<file path="config.mk">
export PLATFORM = ihp-sg13g2
export DESIGN_NAME = nand_test_sequencer_flat
export DESIGN_NICKNAME = d
export VERILOG_FILES = /design/src/rtl/nand_test_sequencer_if.sv /design/src/rtl/nand_test_sequencer.sv /design/src/flat_wrapper.sv
export SDC_FILE = /design/constraint.sdc
export NUM_CORES = 1
export LEC_CHECK = 0
export ABC_AREA = 1
export BUFFER_PORTS_ARGS = -buffer_cell sg13g2_buf_2
export CAP_MARGIN = 20
export CORE_MARGIN = 20
export CORE_UTILIZATION = 43
export CTS_CLUSTER_SIZE = 7
export DETAILED_ROUTE_END_ITERATION = 12
export SLEW_MARGIN = 20
export SYNTH_ARGS = -nofsm -noshare
export SYNTH_HDL_FRONTEND = slang
export SYNTH_SLANG_ARGS = --single-unit
</file>
<file path="constraint.sdc">
create_clock -name clk -period 1.44 [get_ports clk]
set_input_delay 0.072 -clock clk [delete_from_list [all_inputs] [get_ports clk]]
set_output_delay 0.072 -clock clk [all_outputs]
set_load 0.01 [all_outputs]
</file>
<file path="src/rtl/nand_test_sequencer_if.sv">
// Stimulus/check bus between the NAND test sequencer and the cell under test.
interface nand_test_sequencer_if #(
  parameter int unsigned ERR_W = 8
);
  logic             start;
  logic             abort;
  logic             loop;
  logic             y_in;
  logic             a_out;
  logic             b_out;
  logic             busy;
  logic             done;
  logic             pass;
  logic [ERR_W-1:0] err_count;
  logic [3:0]       fail_vec;

  // Sequencer side: receives control and the cell output, drives the cell and status.
  modport slave (
    input  start, abort, loop, y_in,
    output a_out, b_out, busy, done, pass, err_count, fail_vec
  );

  // Controller/cell side: the mirror image of the sequencer view.
  modport master (
    output start, abort, loop, y_in,
    input  a_out, b_out, busy, done, pass, err_count, fail_vec
  );
endinterface

</file>
<file path="src/rtl/nand_test_sequencer.sv">
// Walks a 2-input NAND through AB = 00,01,10,11, waits SETTLE_CYCLES per
// vector, samples Y and accumulates mismatches against ~(A & B).
module nand_test_sequencer #(
  parameter int unsigned SETTLE_CYCLES = 2,
  parameter int unsigned ERR_W         = 8
) (
  input  logic                  clk,
  input  logic                  rst_n,
  nand_test_sequencer_if.slave  bus
);

  localparam int unsigned        CNT_W    = $clog2(SETTLE_CYCLES + 1);
  localparam logic [CNT_W-1:0]   CNT_LOAD = CNT_W'(SETTLE_CYCLES);
  localparam logic [ERR_W-1:0]   ERR_MAX  = '1;

  typedef enum logic {IDLE, RUN} state_e;

  state_e           state_q;
  logic [1:0]       v_q;
  logic [CNT_W-1:0] cnt_q;
  logic             a_q;
  logic             b_q;
  logic             busy_q;
  logic             done_q;
  logic             pass_q;
  logic [ERR_W-1:0] err_q;
  logic [3:0]       fail_q;

  logic             mism_c;
  logic [ERR_W-1:0] err_d;
  logic [3:0]       fail_d;
  logic [1:0]       v_nxt_c;

  // Result of the current sample: saturating error count and sticky fail flag.
  always_comb begin
    mism_c  = (bus.y_in != ~(a_q & b_q));
    err_d   = err_q;
    fail_d  = fail_q;
    v_nxt_c = v_q + 2'd1;
    if (mism_c) begin
      fail_d[v_q] = 1'b1;
      if (err_q != ERR_MAX) err_d = err_q + ERR_W'(1);
    end
  end

  // Sequencer FSM with registered stimulus and status outputs.
  always_ff @(posedge clk or negedge rst_n) begin
    if (!rst_n) begin
      state_q <= IDLE;
      v_q     <= 2'd0;
      cnt_q   <= '0;
      a_q     <= 1'b0;
      b_q     <= 1'b0;
      busy_q  <= 1'b0;
      done_q  <= 1'b0;
      pass_q  <= 1'b0;
      err_q   <= '0;
      fail_q  <= 4'd0;
    end else begin
      done_q <= 1'b0;
      case (state_q)
        IDLE: begin
          if (bus.start) begin
            state_q <= RUN;
            v_q     <= 2'd0;
            a_q     <= 1'b0;
            b_q     <= 1'b0;
            cnt_q   <= CNT_LOAD;
            err_q   <= '0;
            fail_q  <= 4'd0;
            pass_q  <= 1'b0;
            busy_q  <= 1'b1;
          end
        end
        RUN: begin
          if (bus.abort) begin
            // Abort wins over a coincident sample; results are left as-is.
            state_q <= IDLE;
            a_q     <= 1'b0;
            b_q     <= 1'b0;
            busy_q  <= 1'b0;
          end else if (cnt_q != '0) begin
            cnt_q <= cnt_q - CNT_W'(1);
          end else begin
            err_q  <= err_d;
            fail_q <= fail_d;
            if (v_q != 2'd3) begin
              v_q   <= v_nxt_c;
              a_q   <= v_nxt_c[1];
              b_q   <= v_nxt_c[0];
              cnt_q <= CNT_LOAD;
            end else begin
              done_q <= 1'b1;
              pass_q <= (err_d == '0);
              if (bus.loop) begin
                v_q   <= 2'd0;
                a_q   <= 1'b0;
                b_q   <= 1'b0;
                cnt_q <= CNT_LOAD;
              end else begin
                // Stimulus stays at 11 after a normal end of pass.
                state_q <= IDLE;
                busy_q  <= 1'b0;
              end
            end
          end
        end
        default: state_q <= IDLE;
      endcase
    end
  end

  assign bus.a_out     = a_q;
  assign bus.b_out     = b_q;
  assign bus.busy      = busy_q;
  assign bus.done      = done_q;
  assign bus.pass      = pass_q;
  assign bus.err_count = err_q;
  assign bus.fail_vec  = fail_q;

endmodule

</file>
<file path="src/flat_wrapper.sv">
// flat-port wrapper written by rule: the top's interface ports become plain ports
module nand_test_sequencer_flat 
#(
  parameter int unsigned SETTLE_CYCLES = 2,
  parameter int unsigned ERR_W         = 8
)
  (clk, rst_n, bus_start, bus_abort, bus_loop, bus_y_in, bus_a_out, bus_b_out, bus_busy, bus_done, bus_pass, bus_err_count, bus_fail_vec);
  nand_test_sequencer_if #(.ERR_W(ERR_W)) bus_i ();
  input  logic clk;
  input  logic rst_n;
  input wire logic [$bits(bus_i.start)-1:0] bus_start;
  input wire logic [$bits(bus_i.abort)-1:0] bus_abort;
  input wire logic [$bits(bus_i.loop)-1:0] bus_loop;
  input wire logic [$bits(bus_i.y_in)-1:0] bus_y_in;
  output wire logic [$bits(bus_i.a_out)-1:0] bus_a_out;
  output wire logic [$bits(bus_i.b_out)-1:0] bus_b_out;
  output wire logic [$bits(bus_i.busy)-1:0] bus_busy;
  output wire logic [$bits(bus_i.done)-1:0] bus_done;
  output wire logic [$bits(bus_i.pass)-1:0] bus_pass;
  output wire logic [$bits(bus_i.err_count)-1:0] bus_err_count;
  output wire logic [$bits(bus_i.fail_vec)-1:0] bus_fail_vec;
  assign bus_i.start = bus_start;
  assign bus_i.abort = bus_abort;
  assign bus_i.loop = bus_loop;
  assign bus_i.y_in = bus_y_in;
  assign bus_a_out = bus_i.a_out;
  assign bus_b_out = bus_i.b_out;
  assign bus_busy = bus_i.busy;
  assign bus_done = bus_i.done;
  assign bus_pass = bus_i.pass;
  assign bus_err_count = bus_i.err_count;
  assign bus_fail_vec = bus_i.fail_vec;
  nand_test_sequencer #(.SETTLE_CYCLES(SETTLE_CYCLES), .ERR_W(ERR_W)) u_core (.clk(clk), .rst_n(rst_n), .bus(bus_i));
endmodule
</file>
# --- Yosys cells after proc, flatten, opt, wreduce, memory -nomap -nowiden ---
# Cells that the tools add are included.
classes:
  add_sub_neg: 3
  order_cmp: 2
  n_eq_ne: 14
  n_mux: 55
  bitwise: 4
  reduce_logical: 10
op_table:
  columns: ["cell", "count"]
  rows:
  - ["8-bit two-way mux", 5]
  - ["1-bit two-way mux", 26]
  - ["2-bit two-way mux", 10]
  - ["4-bit two-way mux", 4]
  - ["8-bit one-hot mux with 2 select lines", 1]
  - ["4-bit AND reduction", 4]
  - ["2-bit != test (second input constant)", 6]
  - ["3-bit != test (second input constant)", 4]
  - ["1-bit one-hot mux with 2 select lines", 5]
  - ["3-bit AND reduction", 3]
  - ["8-bit by 1-bit adder with 8-bit output (second input constant)", 1]
  - ["8-bit logical NOT", 1]
  - ["4-bit != test (second input constant)", 2]
  - ["8-bit != test (second input constant)", 1]
  - ["2-bit one-hot mux with 2 select lines", 2]
  - ["4-bit one-hot mux with 2 select lines", 1]
  - ["4-bit bitwise OR", 1]
  - ["2-bit by 3-bit < comparator with 1-bit output (second input constant)", 1]
  - ["2-bit by 1-bit adder with 2-bit output (second input constant)", 1]
  - ["1-bit demux with 2-bit select", 1]
  - ["2-bit by 1-bit greater-or-equal comparator with 1-bit output (second input constant)", 1]
  - ["1-bit inverter", 2]
  - ["2-bit nonzero test", 1]
  - ["2-bit by 1-bit subtractor with 2-bit output (second input constant)", 1]
  - ["other kinds (3)", 3]
word_totals:
  regBits: 22

# --- Logic depth before layout (Yosys ltp) ---
# Gate-level depths: netlist (run 1).
depth:
  depth_word: 9
  mapped_depth: 10

# --- Least setup slack after synthesis (run 1) ---
# Ideal clock, no wire load.
synth_path:
  path_kind: "register -> register"
  from: "register u_core.b_q, in the netlist u_core.bus.b_out"
  to: "register u_core.pass_q, in the netlist u_core.bus.pass"
  setup_time_ps: 117
  arrival_time_ps: 859
  required_time_ps: 1323
  path_slack_ps: 464
  path_stages_with_launch: 9
  n_path_buf: 0
  cell_sequence: "dfrbpq_1 > nand3_1 > nand2_2 > nand4_1 > a21oi_2 > nand2_2 > nor2_2 > nand2_2 > nand2_2"
synth_via:
  elab_chain_cells: 9
synth_lines:
  columns: ["element", "line", "text"]
  rows:
  - ["start, declared", "nand_test_sequencer.sv:22", "logic b_q;"]
  - ["start signal, assigned", "nand_test_sequencer.sv:90", "b_q <= v_nxt_c[0];"]
  - ["1-bit bitwise AND", "nand_test_sequencer.sv:36", "mism_c = (bus.y_in != ~(a_q & b_q));"]
  - ["1-bit inverter", "nand_test_sequencer.sv:36", null]
  - ["1-bit != test", "nand_test_sequencer.sv:36", null]
  - ["8-bit two-way mux", "nand_test_sequencer.sv:40", "if (mism_c) begin"]
  - ["8-bit logical NOT", "nand_test_sequencer.sv:94", "pass_q <= (err_d == '0);"]
  - ["1-bit two-way mux", "nand_test_sequencer.sv:87", "if (v_q != 2'd3) begin"]
  - ["1-bit two-way mux", "nand_test_sequencer.sv:82", "end else if (cnt_q != '0) begin"]
  - ["1-bit two-way mux", "nand_test_sequencer.sv:76", "if (bus.abort) begin"]
  - ["1-bit one-hot mux with 2 select lines", "nand_test_sequencer.sv:61", "case (state_q)"]
  - ["end signal, assigned", "nand_test_sequencer.sv:94", null]
  - ["end, declared", "nand_test_sequencer.sv:25", "logic pass_q;"]
# No other way between the ends. The select of a mux whose other input is x is not followed.
# A chain may end at the register's enable or synchronous reset.

# --- Worst setup path after layout (run 1) ---
layout_path:
  from: "register u_core.state_q"
  to: "register u_core.err_q[4], in the netlist u_core.bus.err_count[4]"
layout_via:
  elab_chain_cells: 3
  word_cells_on_any_way: 6
layout_lines:
  columns: ["element", "line", "text"]
  rows:
  - ["start, declared", "nand_test_sequencer.sv:18", "state_e state_q;"]
  - ["start signal, assigned", "nand_test_sequencer.sv:49", "state_q <= IDLE;"]
  - ["start signal, assigned", "nand_test_sequencer.sv:64", "state_q <= RUN;"]
  - ["start signal, assigned", "nand_test_sequencer.sv:78", "state_q <= IDLE;"]
  - ["1-bit inverter", "nand_test_sequencer.sv:61", null]
  - ["2-bit != test (no line)", null, null]
  - ["3-bit AND reduction (no line)", null, null]
  - ["end signal, assigned", "nand_test_sequencer.sv:85", "err_q <= err_d;"]
  - ["end, declared", "nand_test_sequencer.sv:26", "logic [ERR_W-1:0] err_q;"]
# Several ways; a longest one is shown, not always the timed one.

==> results of run 1 <==
area by class of cell:
type                       count  area [µm²]
clock buffer                   5        72.6
clock inverter                 2        10.9
fill                         271        2060
inverter                      29         165
multi-input combinational     99         896
sequential                    22        1080
timing repair buffer          25         221
flip-flops by register name, summed over array words and instances, names as in the netlist:
register / flops
u_core.bus.busy: 1
u_core.v_q: 2
u_core.bus.a_out: 1
u_core.bus.pass: 1
u_core.bus.err_count: 8
u_core.state_q: 1
u_core.bus.fail_vec: 4
u_core.bus.done: 1
u_core.cnt_q: 2
u_core.bus.b_out: 1
cells by family (layout without fill, tap and decap cells):
family                 after synthesis  count (layout)  synth area share
AND/OR/NAND/NOR                     69              69             0.281
AO/OA/AOI/OAI                       30              30             0.138
buffers and inverters               29              61            0.0772
flip-flops                          22              22             0.504
stage by stage:
step	hold slack [ps]	instance area (µm²)	instances
after CTS	118	2440	182
after global routing	123	2440	182
after detailed placement	274	2360	175
final	125	2440	182
after global placement	274	2360	175
after floorplan	169	2140	150
metal layers:
metal   global-route usage  vias to the layer above  part of all wire
Metal5                   0                        -                 0
Metal1                   -                      563                 -
Metal2               0.116                      481              0.48
Metal3              0.0791                       29              0.48
Metal4                   0                        0             0.040
power groups by stage:
stage                     registers, µW  logic (µW)  clock network [µW]
after global placement             1070         295                   0
final                              1060         293                 257
after CTS                          1060         300                 267
after detailed placement           1070         297                   0
after floorplan                    1070         170                   0
after global routing               1070         336                 290
placed cells by master (no fill, tap or decap), drive strengths merged:
cell type and n:
nand3 10, nand2b 4, a21o 2, a21oi 12, buf 30, nor2b 1, dfrbpq 22, nand4 5
nor3 2, nor2 17, o21ai 16, inv 31, nand2 30
worst max-delay path by stage:
stage	from	to	slack, ps	depth (start not counted)
finish	u_core.state_q	u_core.bus.err_count[4]	290	7
global route	u_core.state_q	u_core.cnt_q[1]	170	9
CTS	u_core.state_q	u_core.bus.err_count[4]	270	7
detailed placement	u_core.state_q	u_core.cnt_q[1]	290	8
global placement	u_core.state_q	u_core.bus.err_count[1]	340	7
floorplan	u_core.bus.b_out	u_core.bus.pass	460	8
critical path, stage by stage (launching register included):
cell      delay, ps
dfrbpq_1        270
inv_2            60
nand2_1          90
inv_1           110
nor2_2          110
buf_1           170
inv_1           100
o21ai_1         100
==> flow_metrics.env, run 1 <==
export IMPL_status="finished, final reports clean"
export IMPL_portBuffers=22
export IMPL_postSynthRegisterBits=22
export IMPL_r2r_slack_ps=290
export IMPL_ir_drop_v=0.00376
export IMPL_clock_latency_ps=190
export IMPL_post_route_util=0.543
export IMPL_routedWlPerCell_um=21.1
export IMPL_die_h_um=111
export IMPL_crit_arrival_ps=1200
export IMPL_start_kind="register"
export IMPL_power_frac_seq=0.658
export IMPL_clk_pin_slew_ps=40
export IMPL_combPwrFrac=0.182
export IMPL_end_kind="register"
export IMPL_die_area_mm2=0.0122
export IMPL_grt_overflow=0
export IMPL_dp_hpwl_um=3080
export IMPL_worstMarginPinSlew_ps=213
export IMPL_clockPowerShare=0.160
export IMPL_rows=17
export IMPL_cts_tree="done"
export IMPL_synth_nets=156
export IMPL_pre_cts_ws_ps=287
export IMPL_wl_metal4_um=154
export IMPL_drv_fanout=0
export IMPL_ys_flop_type="dfrbpq_1"
export IMPL_intPower_uw=1240
export IMPL_avgSynthCellArea_um2=14.3
export IMPL_grt_usage=0.0476
export IMPL_tapCellCount=0
export IMPL_ys_seq_area_frac=0.504
export IMPL_drt_metal2_wl_um=1840
export IMPL_r2r_end="u_core.bus.err_count[4]"
export IMPL_synthTopCellsByArea="dfrbpq_1 50%, nand2_1 7.8%, inv_1 6.9%, o21ai_1 6.8%, nand3_1 4.2%"
export IMPL_postRouteAntennaNets=0
export IMPL_dr_pass1_iters=4
export IMPL_final_nets=188
export IMPL_vias=1073
export IMPL_h_tree_depth=2
export IMPL_die_w_um=111
export IMPL_core_area_mm2=0.00450
export IMPL_yosys_area_top_type_share=0.504
export IMPL_synth_warnings=1
export IMPL_total_power_uw=1610
export IMPL_cp_required_ps=1490
export IMPL_maxSlewHeadroom=0.915
export IMPL_swShare=0.227
export IMPL_drt_total_wl_um=3840
export IMPL_layout_drive_gt1_share=0.253
export IMPL_rsz0062_at_grt="no"
export IMPL_cts_buffer_depth=2
export IMPL_setup_tns_final_ps=0
export IMPL_clockRootBuffer="buf_4"
export IMPL_yosys_area_top_type="dfrbpq_1"
export IMPL_yosys_top_cells_count="27 x inv_1, 23 x nand2_1, 22 x dfrbpq_1"
export IMPL_final_hold_violation_count=0
export IMPL_gp_congestion=0.508
export IMPL_area_growth_synth_to_final_pct=14.2
export IMPL_timing_rr_start="u_core.state_q"
export IMPL_fin_ws_ps=292
export IMPL_min_path_type="input port to asynchronous set/reset pin"
export IMPL_p_leak_uw=0.136
export IMPL_max_freq_mhz=871
export IMPL_antenna_found_initial=0
export IMPL_avgViaCountPerCell=5.90
export IMPL_cts_sinks=22
export IMPL_critical_path_peak_fanout=7
export IMPL_yosysUniqueCellTypes=17
export IMPL_cts_resized_gates=0
export IMPL_grt_pass1_vias=1144
export IMPL_min_period_over_period=0.797
export IMPL_postCtsHoldBufs=0
export IMPL_synthCells=150
export IMPL_setup_viol=0
export IMPL_grt_pass1_wl_um=6490
export IMPL_rr_worst_depth=7
export IMPL_switchingPower_uw=365
export IMPL_pin_count=23
export IMPL_cts_buffers=5
export IMPL_critical_path_class="register to register"
export IMPL_finalCriticalPeriod_ps=1150
export IMPL_synthesis_area_mm2=0.00214
export IMPL_yosysMostFrequentCell="inv_1"
export IMPL_antenna_cells=0
export IMPL_slew_violations=0
export IMPL_wl_metal3_um=1840
export IMPL_drt_iter0_drc=58
export IMPL_drc_errors=0
export IMPL_initial_core_util=0.475
export IMPL_p_per_area_mw_per_mm2=659
export IMPL_grt_start_max_net_pins=9
export IMPL_cts_setup_buffers=0
export IMPL_finClkSkew_ps=5.95
export IMPL_drv_cap=0
Power figures use the tool's default switching activity.
==> run 2: changes to the inputs <==
clock period = 1.1 ns   (was 1.44 ns; I/O delays follow)
==> run 2 against run 1 <==
Effect of this change:
- final area grew 5.4%
- global-route usage increased by 0.059 points
- die area is the same
- via count increased by 3.4%
- final cell count up 8.2%
- flip-flop and latch count unchanged
- sequential share of layout area is 2.1 points lower
- count of clock-buffer cells in the layout unchanged
- wire length increased by 6.7%
- fmax up 8.6%
- setup slack worse by 250 ps
- critical endpoint is now u_core.bus.pass
- largest cell class unchanged
- largest power group unchanged
==> flow_metrics.env, run 2 (same netlist as run 1, synthesis figures left out) <==
export IMPL_status="finished, final reports clean"
export IMPL_final_hold_violation_count=0
export IMPL_start_kind="register"
export IMPL_fin_cells=197
export IMPL_gp_congestion=0.510
export IMPL_antenna_cells=0
export IMPL_largest_reg_flops=8
export IMPL_cts_buffers=5
export IMPL_portBuffers=22
export IMPL_drc_errors=0
export IMPL_clockRootBuffer="buf_4"
export IMPL_clk_pin_slew_ps=50
export IMPL_grt_pass1_vias=1112
export IMPL_die_w_um=111
export IMPL_n_fill_cell=264
export IMPL_cp_top_family="simple AND/OR/NAND/NOR gates"
export IMPL_drt_total_wl_um=4100
export IMPL_regArea_mm2=0.00108
export IMPL_area_growth_synth_to_final_pct=20.4
export IMPL_cts_buffer_depth=2
export IMPL_h_tree_depth=2
export IMPL_min_path_type="input port to asynchronous set/reset pin"
export IMPL_vias=1110
export IMPL_mostFrequentLayoutCell="inv_1"
export IMPL_drt_metal2_wl_um=2090
export IMPL_dp_cells=183
export IMPL_avgViaCountPerCell=5.63
export IMPL_layout_drive_gt1_share=0.274
export IMPL_grt_pass1_wl_um=6510
export IMPL_postRouteAntennaNets=0
export IMPL_post_route_util=0.572
export IMPL_maxSlewHeadroom=0.914
export IMPL_setup_viol=0
export IMPL_rsz0062_at_grt="yes"
export IMPL_grt_overflow=0
export IMPL_drv_fanout=0
export IMPL_p_per_area_mw_per_mm2=844
export IMPL_ir_drop_v=0.00609
export IMPL_rows=17
export IMPL_clock_latency_ps=190
export IMPL_cts_tree="done"
export IMPL_wl_metal3_um=1940
export IMPL_final_nets=203
export IMPL_core_area_mm2=0.00450
export IMPL_pin_count=23
export IMPL_worstMarginPinSlew_ps=216
export IMPL_die_h_um=111
export IMPL_path_buf_inv=0
export IMPL_path_cells="nand3_1 -> a21oi_2 -> nand2_1 -> o21ai_1 -> nand3_1 -> nor2_2 -> nand2_2 -> nand2_2"
export IMPL_critPathSlowestCell="dfrbpq_2"
export IMPL_end_kind="register"
export IMPL_finClkSkew_ps=3.85
export IMPL_crit_arrival_ps=1140
export IMPL_critical_path_class="register to register"
export IMPL_drt_iter0_drc=91
export IMPL_pre_cts_ws_ps=22.2
export IMPL_max_freq_mhz=946
export IMPL_fin_ws_ps=42.6
export IMPL_cts_sinks=22
export IMPL_grt_usage=0.0482
export IMPL_multi_input_area_um2=911
export IMPL_grt_start_max_net_pins=9
export IMPL_die_area_mm2=0.0122
export IMPL_slew_violations=0
export IMPL_p_leak_uw=0.130
export IMPL_layout_common_cells="29 x inv_1, 24 x buf_2, 23 x nand2_1, 19 x dfrbpq_1"
export IMPL_initial_core_util=0.475
export IMPL_routedWlPerCell_um=20.8
export IMPL_setup_tns_final_ps=0
export IMPL_holdWs_ps=104
export IMPL_dr_pass1_iters=4
export IMPL_cp_slowest_stage_delay_ps=200
export IMPL_critical_path_peak_fanout=5
export IMPL_highest_signal_layer="Metal4"
export IMPL_drv_cap=0
export IMPL_tapCellCount=0
export IMPL_wl_metal4_um=73
export IMPL_dp_hpwl_um=3260
export IMPL_finalCriticalPeriod_ps=1060
export IMPL_cp_required_ps=1180
export IMPL_min_period_over_period=0.961
export IMPL_antenna_found_initial=0
run 2: cell types whose count changed in the layout (fill, tap and decap cells not counted):
cell,change
buf_1,+13
nor3_2,+1
dfrbpq_1,-3
nor2_2,+2
nor3_1,-1
nor2_1,-2
buf_2,+2
dfrbpq_2,+3
run 2: cell type report:
class | count | share of cell area
multi-input combinational | 99 | 0.354
timing repair buffer | 40 | 0.130
clock buffer | 5 | 0.0282
sequential | 22 | 0.420
clock inverter | 2 | 0.00423
inverter | 29 | 0.0641
run 2: repair_timing:
action	4_1_cts	5_1_grt
gates resized for setup	0	8
endpoints found under the setup margin	0	8
endpoints found under the hold margin	0	0
hold buffers	0	0
setup buffers	0	7
run 2: per-layer routing:
layer	track usage	up-vias
Metal4	0	0
Metal5	0	-
Metal2	0.117	498
Metal3	0.0806	17
Metal1	-	595
run 2: stage by stage:
step / area, µm² / total power, µW
after floorplan: 2140 / 1630
after global placement: 2420 / 1790
after detailed placement: 2420 / 1810
after CTS: 2500 / 2160
after global routing: 2580 / 2280
final: 2580 / 2170
run 2: power breakdown:
part           switching [µW]  internal (µW)
registers                66.4           1310
logic                     271            173
clock network             177            173
run 2: worst paths after layout:
| path | start | end | slack (ps) | cells past startpoint |
|---|---|---|---|---|
| min in group clk | bus_start | u_core.bus.busy | 170 | 4 |
| min reg2reg | u_core.bus.fail_vec[3] | u_core.bus.fail_vec[3] | 280 | 2 |
| min | rst_n | u_core.bus.fail_vec[3] | 100 | 1 |
| max in group asynchronous | rst_n | u_core.bus.err_count[6] | 710 | 2 |
| max reg2reg | u_core.bus.b_out | u_core.bus.pass | 40 | 8 |
| max | u_core.bus.b_out | u_core.bus.pass | 40 | 8 |
==> run 3: changes to the inputs <==
ABC_AREA = unset   (was 1)
PLACE_DENSITY = 0.65   (was unset)
==> run 3 against run 2 <==
Effect of this change:
- wire length down 1.2%
- clock power is 25% lower
- count of clock-buffer cells in the layout is the same
- first-iteration DRC count down 32%
- combinational power decreased by 55%
- register-to-register slack better by 20 ps
- clock skew increased by 7.1 ps
- final cell count fell by 15%
- largest power group unchanged
==> flow_metrics.env, run 3 <==
export IMPL_final_hold_violation_count=0
export IMPL_clockRootBuffer="buf_2"
export IMPL_min_path_type="input port to register"
export IMPL_gr_usage_metal2=0.122
export IMPL_critical_path_class="register to register"
export IMPL_max_freq_mhz=963
export IMPL_path_buf_inv=1
export IMPL_ys_flop_type="dfrbpq_1"
export IMPL_critPathSlowestCell="dfrbpq_2"
export IMPL_avgViaCountPerCell=6.45
export IMPL_cts_buffers=5
export IMPL_cts_tree="done"
export IMPL_setup_viol=0
export IMPL_cp_slowest_stage_delay_ps=210
export IMPL_tapCellCount=0
export IMPL_avgSynthCellArea_um2=17.2
export IMPL_p_leak_uw=0.129
export IMPL_pin_count=23
export IMPL_post_route_util=0.552
export IMPL_routedWlPerCell_um=24.2
export IMPL_finalCriticalPeriod_ps=1040
export IMPL_critical_path_peak_fanout=8
export IMPL_maxSlewHeadroom=0.913
export IMPL_die_area_mm2=0.0119
export IMPL_area_growth_synth_to_final_pct=18.6
export IMPL_path_cells="nand2_2 -> xor2_1 -> buf_2 -> nand3_1 -> a221oi_1"
export IMPL_grt_start_max_net_pins=9
export IMPL_die_w_um=109
export IMPL_portBuffers=22
export IMPL_synthesis_area_mm2=0.00205
export IMPL_ir_drop_v=0.00480
export IMPL_clock_latency_ps=200
export IMPL_dr_pass1_iters=4
export IMPL_yosysMostFrequentCell="dfrbpq_1"
export IMPL_final_nets=173
export IMPL_initial_core_util=0.465
export IMPL_n_fill_cell=273
export IMPL_ys_seq_area_frac=0.525
export IMPL_cts_buffer_depth=2
export IMPL_drt_total_wl_um=4050
export IMPL_crit_arrival_ps=1090
export IMPL_synth_warnings=1
export IMPL_grt_pass1_wl_um=6490
export IMPL_slew_violations=0
export IMPL_yosys_area_top_type_share=0.525
export IMPL_mostFrequentLayoutCell="buf_2"
export IMPL_drt_iter0_drc=62
export IMPL_synth_nets=125
export IMPL_min_period_over_period=0.944
export IMPL_end_kind="register"
export IMPL_status="finished, final reports clean"
export IMPL_largest_reg_flops=8
export IMPL_regArea_mm2=0.00109
export IMPL_drc_errors=0
export IMPL_grtUsagemetal4=0
export IMPL_finClkSkew_ps=11.0
export IMPL_metal3_usage=0.0800
export IMPL_cts_sinks=22
export IMPL_yosys_top_cells_count="22 x dfrbpq_1, 16 x inv_1, 10 x a21oi_1"
export IMPL_start_kind="register"
export IMPL_antenna_found_initial=0
export IMPL_synthCells=119
export IMPL_dp_hpwl_um=3130
export IMPL_worstMarginPinSlew_ps=219
export IMPL_die_h_um=109
export IMPL_multi_input_area_um2=847
export IMPL_h_tree_depth=2
export IMPL_core_area_mm2=0.00441
export IMPL_cp_top_family="flip-flops"
export IMPL_yosysUniqueCellTypes=26
export IMPL_grt_pass1_vias=1049
export IMPL_total_power_uw=1660
export IMPL_clk_pin_slew_ps=70
export IMPL_drv_cap=0
export IMPL_drv_fanout=0
export IMPL_grt_usage=0.0492
export IMPL_grt_overflow=0
export IMPL_postRouteAntennaNets=0
export IMPL_gp_congestion=0.514
export IMPL_cp_required_ps=1150
export IMPL_yosys_area_top_type="dfrbpq_1"
export IMPL_layout_drive_gt1_share=0.240
export IMPL_layout_common_cells="30 x buf_2, 18 x inv_1, 18 x buf_1, 18 x dfrbpq_1, 10 x a21oi_1"
export IMPL_vias=1077
export IMPL_rows=17
export IMPL_synthTopCellsByArea="dfrbpq_1 53%, a21oi_1 4.4%, a221oi_1 4.2%, inv_1 4.2%, nand4_1 4.2%"
export IMPL_postSynthRegisterBits=22
export IMPL_antenna_cells=0
export IMPL_p_per_area_mw_per_mm2=683
export IMPL_busiest_layer="Metal2"
## run 3: cell type report
class                   instances  share of cell area
repair buffers                 43               0.147
multi-input cells              79               0.348
clock inverters                 2             0.00447
flip-flops and latches         22               0.446
clock buffers                   5              0.0186
inverters                      16              0.0358
## run 3: routing by layer
metal	wire length, µm	up-vias
Metal4	136	0
Metal5	0	-
Metal2	1980	506
Metal1	-	547
Metal3	1930	24
## run 3: path summary, 6_finish.rpt
| check | from | slack (ps) | cells past startpoint | to |
|---|---|---|---|---|
| worst max-delay path | u_core.bus.b_out | 60 | 5 | u_core.bus.err_count[1] |
| worst max register to register | u_core.bus.b_out | 60 | 5 | u_core.bus.err_count[1] |
| max in group asynchronous | rst_n | 720 | 2 | u_core.bus.err_count[7] |
| min in group asynchronous | rst_n | 90 | 1 | u_core.state_q |
| worst min-delay path | bus_start | 80 | 2 | u_core.bus.err_count[4] |
| worst min register to register | u_core.bus.fail_vec[2] | 300 | 2 | u_core.bus.fail_vec[2] |
## run 3: power breakdown
group	switching [µW]	internal, µW
logic	120	77.9
clock network	168	96.4
registers	45.0	1150
## run 3: repair_timing
item	in CTS	in global routing
setup buffers	0	4
pin swaps	0	3
cloned	0	0
hold buffers	0	0
endpoints found under the setup margin	1	10
gates resized for setup	1	6
## run 3: cells by family (layout without fill, tap and decap cells)
group           count (synthesis)  after routing  share of synthesized area
compound gates                 30             30                      0.158
xor+xnor                        3              3                     0.0212
buf+inv                        18             66                     0.0654
flops                          22             22                      0.525
simple gates                   46             46                      0.230
## run 3: worst reg2reg max path, stage by stage (launching register included)
cell and delay, ps:
dfrbpq_2 210, nand2_2 70, xor2_1 200, buf_2 170
nand3_1 100, a221oi_1 150
## run 3: per-stage QoR
step	TNS [ps]	setup WS (ps)	cell area, µm²	std cells	hold slack (ps)
after global routing	-27.6	-17.3	2430	167	64.7
after floorplan	0	123	2050	119	140
after detailed placement	0	20.2	2330	156	282
final	0	61.8	2430	167	81.0
after CTS	0	26.5	2390	163	74.2
after global placement	0	84.2	2330	156	283
